$ cat src/rtl/video_pattern_gen.sv
// video_pattern_gen
// Programmable video timing and test-pattern generator. Produces frame sync
// (fs), line sync (hs), a valid strobe and CHANNELS parallel pattern words
// per beat. Active/blank geometry is set by parameters. The pattern is
// selected at runtime and latched at each frame start.
// Downstream backpressure (ready) freezes the generator only while a pixel
// beat is being presented.
// Optional feature: define VPG_CHECKSUM_EN to build the per-frame checksum
// that drives frame_sum. Without it, frame_sum is tied to 0.
//
// Handshake: a beat is presented while valid=1 and transfers on a rising edge
// where valid=1 and ready=1. While valid=1 and ready=0 the counters and every
// output hold. While valid=0, ready is ignored and the timing advances.
module video_pattern_gen #(
    parameter int DATA_WIDTH = 8,
    parameter int CHANNELS   = 1,
    parameter int H_ACTIVE   = 32,
    parameter int H_BLANK    = 5,
    parameter int V_FRONT    = 1,
    parameter int V_ACTIVE   = 32,
    parameter int V_BACK     = 3
) (
    input  logic                           clk,
    input  logic                           rst_n,
    input  logic                           en,
    input  logic [1:0]                     mode,
    input  logic [DATA_WIDTH-1:0]          const_val,
    input  logic                           ready,
    output logic                           fs,
    output logic                           hs,
    output logic                           valid,
    output logic [CHANNELS*DATA_WIDTH-1:0] data,
    output logic [11:0]                    x,
    output logic [11:0]                    y,
    output logic [15:0]                    frame_cnt,
    output logic [31:0]                    frame_sum
);

    // Counters carry two spare bits above the 12-bit geometry. The vertical
    // offset subtraction wraps into that headroom for lines above the active
    // region, so a single unsigned compare finds active lines.
    localparam int CW = 14;
    localparam logic [CW-1:0] H_LAST  = CW'(H_ACTIVE + H_BLANK - 1);
    localparam logic [CW-1:0] V_LAST  = CW'(V_FRONT + V_ACTIVE + V_BACK - 1);
    localparam logic [CW-1:0] H_ACT   = CW'(H_ACTIVE);
    localparam logic [CW-1:0] V_ACT   = CW'(V_ACTIVE);
    localparam logic [CW-1:0] V_FIRST = CW'(V_FRONT);

    typedef enum logic {
        IDLE = 1'b0,
        RUN  = 1'b1
    } state_t;

    state_t                         state;
    state_t                         state_next;
    logic [CW-1:0]                  h_cnt;
    logic [CW-1:0]                  v_cnt;
    logic [CW-1:0]                  h_next;
    logic [CW-1:0]                  v_next;
    logic [CW-1:0]                  y_raw;
    logic                           at_h_last;
    logic                           at_last;
    logic                           at_origin;
    logic                           advance;
    logic                           line_act;
    logic                           pix_act;
    logic [11:0]                    x_pos;
    logic [11:0]                    y_pos;
    logic [1:0]                     mode_q;
    logic [1:0]                     mode_eff;
    logic [DATA_WIDTH-1:0]          const_q;
    logic [DATA_WIDTH-1:0]          const_eff;
    logic [CHANNELS*DATA_WIDTH-1:0] pix_data;

    // Position decode for the current counter values.
    always_comb begin
        at_h_last = (h_cnt == H_LAST);
        at_last   = at_h_last && (v_cnt == V_LAST);
        at_origin = (h_cnt == '0) && (v_cnt == '0);
        advance   = !(valid && !ready);
        y_raw     = v_cnt - V_FIRST;
        line_act  = (y_raw < V_ACT);
        pix_act   = line_act && (h_cnt < H_ACT);
        x_pos     = pix_act ? h_cnt[11:0] : 12'd0;
        y_pos     = line_act ? y_raw[11:0] : 12'd0;
        // The first pixel of a frame must already use the newly sampled settings.
        mode_eff  = at_origin ? mode : mode_q;
        const_eff = at_origin ? const_val : const_q;
    end

    // FSM next state and raster counter next values.
    always_comb begin
        state_next = state;
        h_next     = h_cnt;
        v_next     = v_cnt;
        case (state)
            IDLE: begin
                if (en) begin
                    state_next = RUN;
                end
            end
            RUN: begin
                if (at_last && !en) begin
                    state_next = IDLE;
                end
                if (at_h_last) begin
                    h_next = '0;
                    v_next = (v_cnt == V_LAST) ? '0 : v_cnt + 1'b1;
                end else begin
                    h_next = h_cnt + 1'b1;
                end
            end
            default: state_next = IDLE;
        endcase
    end

    // Pattern words for the pixel at the current counter position.
    always_comb begin
        pix_data = '0;
        for (int c = 0; c < CHANNELS; c++) begin
            case (mode_eff)
                2'd0:    pix_data[c*DATA_WIDTH +: DATA_WIDTH] = DATA_WIDTH'(x_pos) + DATA_WIDTH'(y_pos) + DATA_WIDTH'(c);
                2'd1:    pix_data[c*DATA_WIDTH +: DATA_WIDTH] = const_eff;
                2'd2:    pix_data[c*DATA_WIDTH +: DATA_WIDTH] = {DATA_WIDTH{x_pos[3] ^ y_pos[3]}};
                default: pix_data[c*DATA_WIDTH +: DATA_WIDTH] = DATA_WIDTH'(frame_cnt) + DATA_WIDTH'(c);
            endcase
        end
    end

    // State register and raster counters. Everything freezes during a stalled beat.
    always_ff @(posedge clk or negedge rst_n) begin
        if (!rst_n) begin
            state <= IDLE;
            h_cnt <= '0;
            v_cnt <= '0;
        end else if (advance) begin
            state <= state_next;
            h_cnt <= h_next;
            v_cnt <= v_next;
        end
    end

    // Pattern settings are sampled once per frame, at the frame origin.
    always_ff @(posedge clk or negedge rst_n) begin
        if (!rst_n) begin
            mode_q  <= 2'd0;
            const_q <= '0;
        end else if (advance && at_origin) begin
            mode_q  <= mode;
            const_q <= const_val;
        end
    end

    // Registered outputs: one cycle behind the counter position.
    always_ff @(posedge clk or negedge rst_n) begin
        if (!rst_n) begin
            fs    <= 1'b0;
            hs    <= 1'b0;
            valid <= 1'b0;
            data  <= '0;
            x     <= 12'd0;
            y     <= 12'd0;
        end else if (advance) begin
            if (state == RUN) begin
                fs    <= line_act;
                hs    <= pix_act;
                valid <= pix_act;
                data  <= pix_act ? pix_data : '0;
                x     <= x_pos;
                y     <= y_pos;
            end else begin
                fs    <= 1'b0;
                hs    <= 1'b0;
                valid <= 1'b0;
                data  <= '0;
                x     <= 12'd0;
                y     <= 12'd0;
            end
        end
    end

    // Completed-frame counter: bumps when leaving the last raster position.
    always_ff @(posedge clk or negedge rst_n) begin
        if (!rst_n) begin
            frame_cnt <= 16'd0;
        end else if (state == RUN && advance && at_last) begin
            frame_cnt <= frame_cnt + 16'd1;
        end
    end

`ifdef VPG_CHECKSUM_EN
    logic [31:0] acc;
    logic [31:0] beat_sum;
    logic        beat_take;
    logic        last_beat;

    // Sum of all channel words of the beat currently presented.
    always_comb begin
        beat_sum = 32'd0;
        for (int c = 0; c < CHANNELS; c++) begin
            beat_sum = beat_sum + 32'(data[c*DATA_WIDTH +: DATA_WIDTH]);
        end
        beat_take = valid && ready;
        last_beat = beat_take && (x == 12'(H_ACTIVE - 1)) && (y == 12'(V_ACTIVE - 1));
    end

    // Accumulate accepted beats. Publish the total as the last beat transfers.
    always_ff @(posedge clk or negedge rst_n) begin
        if (!rst_n) begin
            acc       <= 32'd0;
            frame_sum <= 32'd0;
        end else begin
            if (state == IDLE || at_origin) begin
                acc <= 32'd0;
            end else if (beat_take) begin
                acc <= acc + beat_sum;
            end
            if (last_beat) begin
                frame_sum <= acc + beat_sum;
            end
        end
    end
`else
    assign frame_sum = 32'd0;
`endif

endmodule
$ cat config.mk
export PLATFORM = asap7
export DESIGN_NAME = video_pattern_gen
export DESIGN_NICKNAME = d
export VERILOG_FILES = /design/src/rtl/video_pattern_gen.sv
export SDC_FILE = /design/constraint.sdc
export NUM_CORES = 1
export LEC_CHECK = 0
export BUFFER_PORTS_ARGS = -buffer_cell BUFx4_ASAP7_75t_R
export CAP_MARGIN = 20
export CORE_ASPECT_RATIO = 1.1
export CORE_MARGIN = 3
export CORE_UTILIZATION = 61
export CORNER = BC
export DETAILED_ROUTE_END_ITERATION = 8
export PLACE_DENSITY_LB_ADDON = 0.1
export SYNTH_ARGS = -nofsm -noshare
export SYNTH_HDL_FRONTEND = slang
export SYNTH_SLANG_ARGS = --single-unit
$ cat constraint.sdc
# times in ps, capacitances in fF
create_clock -name clk -period 870 [get_ports clk]
set_clock_uncertainty 5 [all_clocks]
set_input_delay 0 -clock clk [delete_from_list [all_inputs] [get_ports clk]]
set_output_delay 0 -clock clk [all_outputs]
set_load 10 [all_outputs]
Yosys cells after proc, flatten, opt, wreduce, memory -nomap -nowiden
Index checks and enable logic that the tools add are counted.

operators by class
  $add $sub $neg = 5
  multipliers = 0
  divide/modulo/power cells = 0
  $lt $le $gt $ge = 2
  equal/unequal tests = 4
  shifts and indexed selects = 0
  multiplexer cells = 16
  bitwise gates (word level) = 3
  reduce and logical (&&, ||, !) cells = 16

operator list
  cell                                                   number
  two-way mux 12 bit                                     4
  adder 14 x 1 -> 14 bit (second input constant)         2
  equality test 14 x 6 -> 1 bit (second input constant)  2
  zero test 14 bit                                       2
  < comparator 14 x 6 -> 1 bit (second input constant)   2
  two-way mux 14 bit                                     2
  two-way mux 8 bit                                      3
  case mux 8 bit (3 select lines)                        1
  adder 16 x 1 -> 16 bit (second input constant)         1
  subtractor 14 x 1 -> 14 bit (second input constant)    1
  adder 8 bit                                            1
  logical AND 1 bit                                      8
  two-way mux 1 bit                                      4
  zero test 1 bit                                        3
  AND reduction 3 bit                                    1
  equality test 2 x 1 -> 1 bit (second input constant)   1
  equality test 2 bit (second input constant)            1
  zero test 2 bit                                        1
  two-way mux 2 bit                                      1
  inverter 1 bit                                         2
  case mux 1 bit (2 select lines)                        1
  AND reduction 2 bit                                    1
  bitwise XOR 1 bit                                      1

storage, ports and cells
  flip-flop bits (word level) = 89
  bits in latches = 0
  bits in writable memories = 0
  ROM bits = 0
  input port bits = 14
  output and inout port bits = 83
  logic and storage cells = 57
  memories = 0

Depth between registers and ports, before layout
Gate-level depths: netlist of run 1.

  depth in word-level cells = 8
  depth in mapped cells = 10
  gate-level depth less buffers = 7

Worst setup path after synthesis of run 1
No wires, ideal clock.

  path kind = register to register
  start point = register valid
  end point = register h_cnt[13]
  setup time = 14.7 ps
  arrival = 265.3 ps
  data required time = 850.3 ps
  slack = 585.1 ps
  stages on the path, launching flop included = 8
  buffers on the path = 0
  clock period less this slack = 284.9 ps
  cells stage by stage = DFFASRHQNx1 -> NOR2x2 -> OR4x1 -> OR5x1 -> OR4x1 -> OR3x1 -> OR3x1 -> XOR2x2

on the way
  cells in the longest elaborated chain, start to end = 3

RTL lines
  element                               RTL line  source
  start, declared                       31        output logic valid,
  start signal, assigned                167       valid <= pix_act;
  logical AND 1 bit                     80        advance = !(valid && !ready);
  inverter 1 bit (no source line)       n/a
  AND reduction 2 bit (no source line)  n/a
  end signal, assigned                  138       h_cnt <= h_next;
  end, declared                         56        logic [CW-1:0] h_cnt;

Every way passes these cells.
A chain may end at the register's enable or synchronous reset.

Final worst setup path of run 1
  start point = register h_cnt[3]
  end point = register frame_cnt[15]

on the way
  cells in the longest elaborated chain, start to end = 3

RTL lines
  element                        RTL line  source
  equality test 14 x 6 -> 1 bit  77        at_h_last = (h_cnt == H_LAST);
  logical AND 1 bit              78        at_last = at_h_last && (v_cnt == V_LAST);
  logical AND 1 bit              186       end else if (state == RUN && advance && at_last) begin
  end signal, assigned           187       frame_cnt <= frame_cnt + 16'd1;
  end, declared                  35        output logic [15:0] frame_cnt,

Every way passes these cells.

==> results.sh, run 1 <==
export IMPL_ant_nets=0
export IMPL_leakagePower_nw=44.9
export IMPL_cp_end_kind="flip-flop"
export IMPL_coreArea_um2=105
export IMPL_critPathSlowestCell="OR5x1"
export IMPL_netlist_area_um2=67.5
export IMPL_worstPathRequired_ps=901
export IMPL_via_per_inst=6.85
export IMPL_place_ws_ps=545
export IMPL_run_status="finished clean"
export IMPL_final_core_util_pct=76.8
export IMPL_grt_max_degree=76
export IMPL_clk_pin_slew_ps=28
export IMPL_nNetsFinal=660
export IMPL_cp_depth=7
export IMPL_path_buf_inv=1
export IMPL_antenna_cells=0
export IMPL_regArea_um2=28.4
export IMPL_grtUsageTotal_pct=6.65
export IMPL_worst_pin_slew_ps=126
export IMPL_synthCells=485
export IMPL_setup_violations=0
export IMPL_hold_start="mode[0]"
export IMPL_holdPathStages=5
export IMPL_cts_sinks=75
export IMPL_final_layout_size_suffix_gt1_share_pct=30.9
export IMPL_rr_startpoint="h_cnt[3]$_DFFE_PN0P_"
export IMPL_first_global_vias=4467
export IMPL_ys_warn_count=1
export IMPL_synthSimpleGateAreaFrac_pct=21.1
export IMPL_root_buffer="BUFx2"
export IMPL_critPathKind="flip-flop to flip-flop"
export IMPL_htreeDepth=3
export IMPL_crit_chain="AND4x1 > INVx1 > OR5x1 > OR4x1 > OR3x1 > OR3x1 > XNOR2x2"
export IMPL_drcViolationCount=0
export IMPL_final_cells=729
export IMPL_synthXorXnorAreaFrac_pct=9.56
export IMPL_syn_to_final_growth_pct=19.5
export IMPL_die_h_um=17.0
export IMPL_rows=39
export IMPL_via_count=4995
export IMPL_grt_overflow=0
export IMPL_synth_distinct_cells=35
export IMPL_clockBufferDepth=2
export IMPL_max_slew_margin_pct=60.6
export IMPL_worstPathArrival_ps=364
export IMPL_critPathMaxStageDelay_ps=67
export IMPL_clock_latency_ps=48
export IMPL_ys_seq_area_share_pct=42.1
export IMPL_slew_violations=0
export IMPL_startpoint="h_cnt[3]$_DFFE_PN0P_"
export IMPL_grt_pass1_wl_um=2360
export IMPL_cp_start_kind="flip-flop"
export IMPL_ff2ff_setup_slack_ps=537
export IMPL_ys_seq_elements=75
export IMPL_post_route_period_util_pct=38.3
export IMPL_ir_drop_mv=1.66
export IMPL_wl_per_cell_um=2.14
export IMPL_synth_comb_area_leader="simple AND/OR/NAND/NOR gates"
export IMPL_critical_path_most_common_cell="OR3x1"
export IMPL_dr_pass1_iters=6
export IMPL_dp_hpwl_um=1200
export IMPL_portBuffers=50
export IMPL_fin_setup_tns_ps=0
export IMPL_max_freq_mhz=3000
export IMPL_avgSynthCellArea_um2=0.139
export IMPL_io_pins=97
export IMPL_worstRegToRegCells=7
export IMPL_die_x_um=16.0
export IMPL_place_congestion=0.552
export IMPL_drt_iter0_markers=117
export IMPL_maxCapViolations=0
export IMPL_synth_compound_area_share_pct=16.0
export IMPL_setup_ws_ps=537
export IMPL_critPathMaxFanout=17
export IMPL_critical_path_top_delay_family="simple AND/OR/NAND/NOR gates"
export IMPL_rsz0062_at_grt="false"
export IMPL_dp_cells=666
export IMPL_start_util_pct=64.2
export IMPL_synth_fa_ha_area_share_pct=0.194
export IMPL_min_path_type="primary input to flip-flop"
export IMPL_multi_input_area_um2=31.6
export IMPL_cts_inserted_buffers=9
export IMPL_period_minus_slack_ps=333
export IMPL_cts_setup_buffers=0
export IMPL_drt_total_wl_um=1560
export IMPL_die_area_um2=273
export IMPL_fillerInstances=522
export IMPL_report_final_hold_viol_count=0
export IMPL_power_per_cell_area_mw_per_mm2=3640
export IMPL_cts_tree="done"
path summary, 6_finish.rpt:
kind | endpoint
min reg2reg | fs$_DFFE_PN0N_
min | mode_q[0]$_DFFE_PN0P_
max reg2reg | frame_cnt[15]$_DFFE_PN0P_
min in group asynchronous | frame_cnt[11]$_DFFE_PN0P_
max in group asynchronous | h_cnt[0]$_DFFE_PN0P_
max | frame_cnt[15]$_DFFE_PN0P_
layout make-up:
class	count	share of cell area, %
tap	78	2.82
tie	121	6.55
multi-input combinational	284	39.2
clock buffer	14	2.04
timing repair buffer	97	10.9
clock inverter	2	0.199
sequential	75	35.2
inverter	58	3.14
through the flow:
stage / hold slack [ps] / instance area, µm² / power, mW
5_1_grt: 0.122 / 80.7 / 0.303
3_5_place_dp: 17.2 / 75.3 / 0.200
6_report: 3.16 / 80.7 / 0.294
2_1_floorplan: -21.9 / 72.8 / 0.195
3_3_place_gp: 17.2 / 75.3 / 0.199
4_1_cts: 0.00153 / 80.0 / 0.292
power by group:
part	total, mW	internal, mW	leakage (nW)	switching [mW]
clock network	0.0916	0.0461	1.42	0.0455
registers	0.126	0.108	8.44	0.0179
logic	0.0765	0.0305	35.1	0.0459
logic make-up (layout without fill, tap and decap cells):
family                   count (synthesis)  count (layout)
AO/OA/AOI/OAI                           95              95
XOR/XNOR                                40              40
adder cells (fa/ha/maj)                  1               1
buffers and inverters                  124             171
flip-flops                              75              75
other                                    2             121
AND/OR/NAND/NOR                        148             148
state kept, by name, summed over array words and instances, names as in the netlist:
name / cells
const_q: 8
h_cnt: 14
data: 8
v_cnt: 14
state: 1
x: 5
valid: 1
fs: 1
mode_q: 2
frame_cnt: 16
y: 5
worst min-delay path, delay by kind of cell:
kind                   cells  cell delay [ps]
AOI/OAI and AO/OA          1               16
buffers and inverters      4               55
Yosys cell counts, drive strengths merged:
cell / count / share of area [%]
DFFASRHQN: 75 / 42
BUF: 66 / 7.2
INV: 58 / 3.8
AO21: 27 / 3.5
NAND2: 25 / 3.2
XNOR2: 22 / 5.3
XOR2: 18 / 4.3
AND2: 17 / 2.2
AND3: 17 / 2.2
OR3: 17 / 2.2
OA21: 16 / 2.4
NOR2: 15 / 2.0
AND4: 14 / 2.1
OAI21: 14 / 2.4
AO32: 13 / 2.2
OR4: 13 / 2.0
AND5: 10 / 1.7
AO22: 9 / 1.7
OR2: 8 / 1.0
OR5: 8 / 1.4
AO221: 5 / 1.1
OA211: 5 / 0.86
NAND3: 3 / 0.71
AO211: 2 / 0.69
AOI211: 2 / 0.52
AOI221: 1 / 0.30
MAJ: 1 / 0.19
NOR3: 1 / 0.24
OAI22: 1 / 0.22
TIEHI: 1 / 0.065
TIELO: 1 / 0.065
placed cells by master, fill, tap and decap left out, types with 14 or more instances in the layout:
cell / instances
XOR2x2: 18
OAI21x1: 14
TIELOx1: 46
BUFx2: 55
NOR2x1: 14
TIEHIx1: 75
DFFASRHQNx1: 75
XNOR2x2: 19
AND3x1: 17
OR3x1: 17
AO21x1: 27
OA21x2: 16
INVx1: 58
AND2x2: 17
NAND2x1: 25
BUFx4: 50
metal layers:
metal / track usage, % / vias up / routed length [µm] / part of all wire, %
M4: 1.86 / 84 / 151 / 9.7
M2: 12.7 / 2680 / 490 / 31
M3: 15.0 / 403 / 824 / 53
M1: - / 1828 / - / -
M6: 0 / 0 / 0 / 0
M7: 0 / - / 0 / 0
M5: 2.50 / 0 / 95 / 6.1
what timing repair did:
item	in CTS	in global routing
hold endpoints to repair	106	26
hold buffers	40	6
resized for setup	0	0
Note: power is estimated with default switching activity, not from simulation.
==> inputs of run 2 (changes only) <==
CORE_UTILIZATION = 57   (was 61)
clock period = 315 ps   (was 870 ps; I/O delays follow)
==> results.sh, run 2 (synthesized netlist as in run 1, its figures left out) <==
export IMPL_clk_pin_slew_ps=19
export IMPL_power_per_cell_area_mw_per_mm2=10200
export IMPL_rows=41
export IMPL_die_x_um=16.4
export IMPL_max_slew_margin_pct=56.0
export IMPL_highest_signal_layer="M5"
export IMPL_root_buffer="BUFx4"
export IMPL_leakagePower_nw=46.3
export IMPL_wl_per_cell_um=2.10
export IMPL_routed_wl_m3_um=836
export IMPL_max_freq_mhz=3480
export IMPL_worstRegToRegCells=7
export IMPL_start_util_pct=59.2
export IMPL_p_clk_share_pct=32.5
export IMPL_critPathMaxFanout=8
export IMPL_p_int_uw=530
export IMPL_drt_iter0_markers=150
export IMPL_wl_m4_um=144
export IMPL_syn_to_final_growth_pct=20.7
export IMPL_ant_nets=0
export IMPL_post_route_period_util_pct=91.3
export IMPL_cts_inserted_buffers=9
export IMPL_setup_violations=0
export IMPL_via_count=4981
export IMPL_ir_drop_mv=4.97
export IMPL_run_status="finished clean"
export IMPL_mostFrequentLayoutCells="DFFASRHQNx1 (75), TIEHIx1 (75), BUFx4 (59)"
export IMPL_worstPathArrival_ps=317
export IMPL_final_layout_size_suffix_gt1_share_pct=31.4
export IMPL_grt_pass1_wl_um=2370
export IMPL_first_global_vias=4487
export IMPL_regMostFlops="frame_cnt"
export IMPL_rsz0062_at_grt="false"
export IMPL_final_core_util_pct=71.4
export IMPL_cts_sinks=75
export IMPL_wirelength_m2_um=485
export IMPL_clock_latency_ps=48
export IMPL_cts_tree="done"
export IMPL_reg_top3="frame_cnt x16, h_cnt x14, v_cnt x14"
export IMPL_htreeDepth=3
export IMPL_report_final_hold_viol_count=0
export IMPL_worstPathRequired_ps=345
export IMPL_die_area_um2=285
export IMPL_p_sw_share_pct=36.3
export IMPL_portBuffers=50
export IMPL_dp_hpwl_um=1220
export IMPL_period_minus_slack_ps=288
export IMPL_clockBufferDepth=2
export IMPL_grtUsageTotal_pct=6.46
export IMPL_cp_end_kind="flip-flop"
export IMPL_maxCapViolations=0
export IMPL_min_path_type="primary input to asynchronous set/reset pin"
export IMPL_p_switching_uw=302
export IMPL_slew_violations=0
export IMPL_antenna_cells=0
export IMPL_largest_reg_flops=16
export IMPL_drt_total_wl_um=1550
export IMPL_die_h_um=17.4
export IMPL_place_congestion=0.559
export IMPL_combPwrFrac_pct=26.1
export IMPL_via_per_inst=6.75
export IMPL_drcViolationCount=0
export IMPL_nNetsFinal=665
export IMPL_seqPwrFrac_pct=41.4
export IMPL_io_pins=97
export IMPL_grt_overflow=0
export IMPL_grt_max_degree=76
export IMPL_fin_setup_tns_ps=0
export IMPL_cts_resized=0
export IMPL_cp_start_kind="flip-flop"
export IMPL_coreArea_um2=114
export IMPL_worst_pin_slew_ps=141
export IMPL_dr_pass1_iters=4
export IMPL_critPathKind="flip-flop to flip-flop"
-- run 2: changes by cell type in the layout (fill, tap and decap cells not counted) --
cell,delta
INVx4,+1
INVx3,-1
BUFx2,-15
BUFx8,-3
BUFx3,+13
BUFx12,+1
BUFx4,+9
-- run 2: worst max-delay path: stages (launching register included) --
cell	delay [ps]
DFFASRHQNx1	52
AND4x2	37
NAND3x1	12
OR5x1	39
OR4x1	33
OR3x1	41
OR3x1	30
XNOR2x2	22
-- run 2: routing by layer --
layer  track usage (%)  vias to the layer above
M7                   0                        -
M6                   0                        0
M5                2.44                        0
M4                2.15                       82
M3                14.4                      350
M2                12.2                     2711
M1                   -                     1838
-- run 2: worst paths after layout --
check                                      from                        end  slack, ps
max                        h_cnt[9]$_DFFE_PN0P_  frame_cnt[15]$_DFFE_PN0P_         27
min                                       rst_n  frame_cnt[13]$_DFFE_PN0P_        0.5
max reg2reg                h_cnt[9]$_DFFE_PN0P_  frame_cnt[15]$_DFFE_PN0P_         27
min reg2reg                      fs$_DFFE_PN0N_             fs$_DFFE_PN0N_         34
max in group asynchronous                 rst_n           y[3]$_DFFE_PN0N_        219
min in group clk                   const_val[2]     const_q[2]$_DFFE_PN0P_          2
-- run 2: stage by stage --
stage	setup slack, ps	power (mW)	hold WS (ps)	area (µm²)	cells
4_1_cts	30.1	0.831	0.0292	81.1	735
3_3_place_gp	35.6	0.555	16.8	76.5	683
5_1_grt	20.6	0.857	0.195	81.5	738
6_report	27.3	0.833	0.505	81.5	738
3_5_place_dp	33.6	0.557	16.9	76.5	683
2_1_floorplan	30.1	0.538	-21.9	72.8	604
-- run 2: power by group through the flow --
stage / logic (mW) / registers (mW) / clock network (mW)
2_1_floorplan: 0.201 / 0.337 / 0
3_3_place_gp: 0.204 / 0.351 / 0
3_5_place_dp: 0.205 / 0.352 / 0
4_1_cts: 0.213 / 0.345 / 0.273
5_1_grt: 0.226 / 0.348 / 0.284
6_report: 0.218 / 0.345 / 0.271
-- run 2: final cells by class --
cell class                 instances  area (µm²)
fill                             577        32.6
multi-input combinational        284        31.6
sequential                        75        28.4
timing repair buffer             102        9.33
tie                              121        5.29
inverter                          58        2.54
tap                               82        2.39
clock buffer                      14        1.76
clock inverter                     2       0.175
-- run 2: timing repair --
item                      in CTS  in global routing
hold endpoints to repair     106                 12
setup buffers                  0                  0
hold buffers                  36                  2
==> inputs of run 3 (changes only) <==
CORE_MARGIN = 2   (was 3)
GPL_TIMING_DRIVEN = 0   (was unset)
SKIP_LAST_GASP = 1   (was unset)
==> results.sh, run 3 (synthesized netlist as in run 1, its figures left out) <==
export IMPL_cts_tree="done"
export IMPL_setup_violations=0
export IMPL_regArea_um2=28.4
export IMPL_clockBufferDepth=2
export IMPL_htreeDepth=3
export IMPL_p_switching_uw=306
export IMPL_antenna_cells=0
export IMPL_drt_total_wl_um=1480
export IMPL_cp_end_kind="flip-flop"
export IMPL_cts_inserted_buffers=9
export IMPL_maxCapViolations=0
export IMPL_io_pins=97
export IMPL_cts_sinks=75
export IMPL_post_route_period_util_pct=97.2
export IMPL_place_area_um2=80.2
export IMPL_regMostFlops="frame_cnt"
export IMPL_multi_input_area_um2=31.6
export IMPL_grt_max_degree=76
export IMPL_root_buffer="BUFx4"
export IMPL_portBuffers=50
export IMPL_min_path_type="primary input to flip-flop"
export IMPL_mostFrequentLayoutCells="BUFx2 (102), DFFASRHQNx1 (75), TIEHIx1 (75)"
export IMPL_max_freq_mhz=3270
export IMPL_clock_latency_ps=48
export IMPL_coreArea_um2=114
export IMPL_grt_pass1_wl_um=2400
export IMPL_worstPathArrival_ps=336
export IMPL_max_slew_margin_pct=60.9
export IMPL_final_common_cell="BUFx2"
export IMPL_grt_overflow=0
export IMPL_first_global_vias=4701
export IMPL_leakagePower_nw=50.2
export IMPL_run_status="finished clean"
export IMPL_slew_violations=0
export IMPL_syn_to_final_growth_pct=27.0
export IMPL_worstPathRequired_ps=344
export IMPL_combPwrFrac_pct=27.1
export IMPL_report_final_hold_viol_count=0
export IMPL_grtUsageTotal_pct=8.09
export IMPL_clk_pin_slew_ps=18
export IMPL_p_int_uw=588
export IMPL_ant_nets=0
export IMPL_period_minus_slack_ps=306
export IMPL_largest_reg_flops=16
export IMPL_rsz0062_at_grt="false"
export IMPL_fin_setup_tns_ps=0
export IMPL_reg_top3="frame_cnt x16, h_cnt x14, v_cnt x14"
export IMPL_drt_iter0_markers=138
export IMPL_final_layout_size_suffix_gt1_share_pct=36.7
export IMPL_p_sw_share_pct=34.2
export IMPL_rows=41
export IMPL_holdPathStages=5
export IMPL_die_h_um=15.4
export IMPL_ir_drop_mv=6.00
export IMPL_worst_pin_slew_ps=125
export IMPL_final_core_util_pct=75.2
export IMPL_start_util_pct=59.2
export IMPL_place_congestion=0.561
export IMPL_power_per_cell_area_mw_per_mm2=10400
export IMPL_worstRegToRegCells=7
export IMPL_dr_pass1_iters=4
export IMPL_p_clk_share_pct=35.5
export IMPL_final_area_um2=85.8
export IMPL_die_x_um=14.4
export IMPL_cts_resized=0
export IMPL_cp_start_kind="flip-flop"
export IMPL_fillerInstances=588
export IMPL_via_per_inst=6.48
export IMPL_die_area_um2=222
export IMPL_dp_hpwl_um=1140
export IMPL_critPathMaxFanout=10
export IMPL_nNetsFinal=720
export IMPL_critPathKind="flip-flop to flip-flop"
export IMPL_seqPwrFrac_pct=37.4
export IMPL_drcViolationCount=0
export IMPL_via_count=5137
export IMPL_wl_per_cell_um=1.86
## run 3: changes by cell type in the layout (fill, tap and decap cells not counted)
| cell | delta |
|---|---|
| BUFx12 | +2 |
| BUFx2 | +62 |
| BUFx3 | -9 |
| BUFx8 | +1 |
| INVx3 | +1 |
| INVx4 | -2 |
## run 3: layout make-up
cell class	instances	share of cell area, %
clock inverter	1	0.0849
inverter	58	2.96
buffer	66	5.67
clock buffer	15	2.63
multi-input combinational	284	36.9
tap	82	2.79
timing repair buffer	91	9.72
sequential	75	33.1
tie	121	6.17
## run 3: worst paths after layout
kind / start / endpoint / slack [ps]
hold reg to reg: fs$_DFFE_PN0N_ / fs$_DFFE_PN0N_ / 34
hold / removal: const_val[4] / const_q[4]$_DFFE_PN0P_ / 3
setup / recovery: valid$_DFFE_PN0N_ / h_cnt[13]$_DFFE_PN0P_ / 9
setup reg to reg: valid$_DFFE_PN0N_ / h_cnt[13]$_DFFE_PN0P_ / 9
max in group asynchronous: rst_n / h_cnt[5]$_DFFE_PN0P_ / 233
min in group asynchronous: rst_n / frame_cnt[10]$_DFFE_PN0P_ / 3
## run 3: power groups by stage
stage | Sequential (mW) | Clock, mW | Combinational (mW)
finish | 0.334 | 0.318 | 0.242
global route | 0.337 | 0.331 | 0.252
CTS | 0.335 | 0.320 | 0.236
detailed placement | 0.342 | 0 | 0.228
global placement | 0.341 | 0 | 0.225
floorplan | 0.337 | 0 | 0.201
## run 3: timing repair
item,in CTS,in global routing
hold endpoints to repair,102,16
setup buffers,0,0
hold buffers,38,2
## run 3: routing by layer
metal	up-vias	track usage [%]	wire length [µm]
M1	1948	-	-
M5	0	2.36	56
M3	340	17.6	789
M7	-	0	0
M4	78	2.63	128
M2	2771	16.6	501
M6	0	0	0
## run 3: per-stage QoR
step	hold WS, ps	worst slack, ps	cells	total power [mW]
after floorplan	-21.9	30.1	604	0.538
after global placement	16.9	17.5	736	0.566
after detailed placement	16.6	15.2	736	0.571
after CTS	0.231	11.5	790	0.892
after global routing	0.311	2.79	793	0.921
final	2.58	8.75	793	0.894
## run 3: critical path: stages (launching register included)
cell and delay (ps):
DFFASRHQNx1 53, NOR2x2 23, OR4x1 40, OR5x1 48
OR4x1 38, OR3x1 32, OR3x1 27, XOR2x2 26
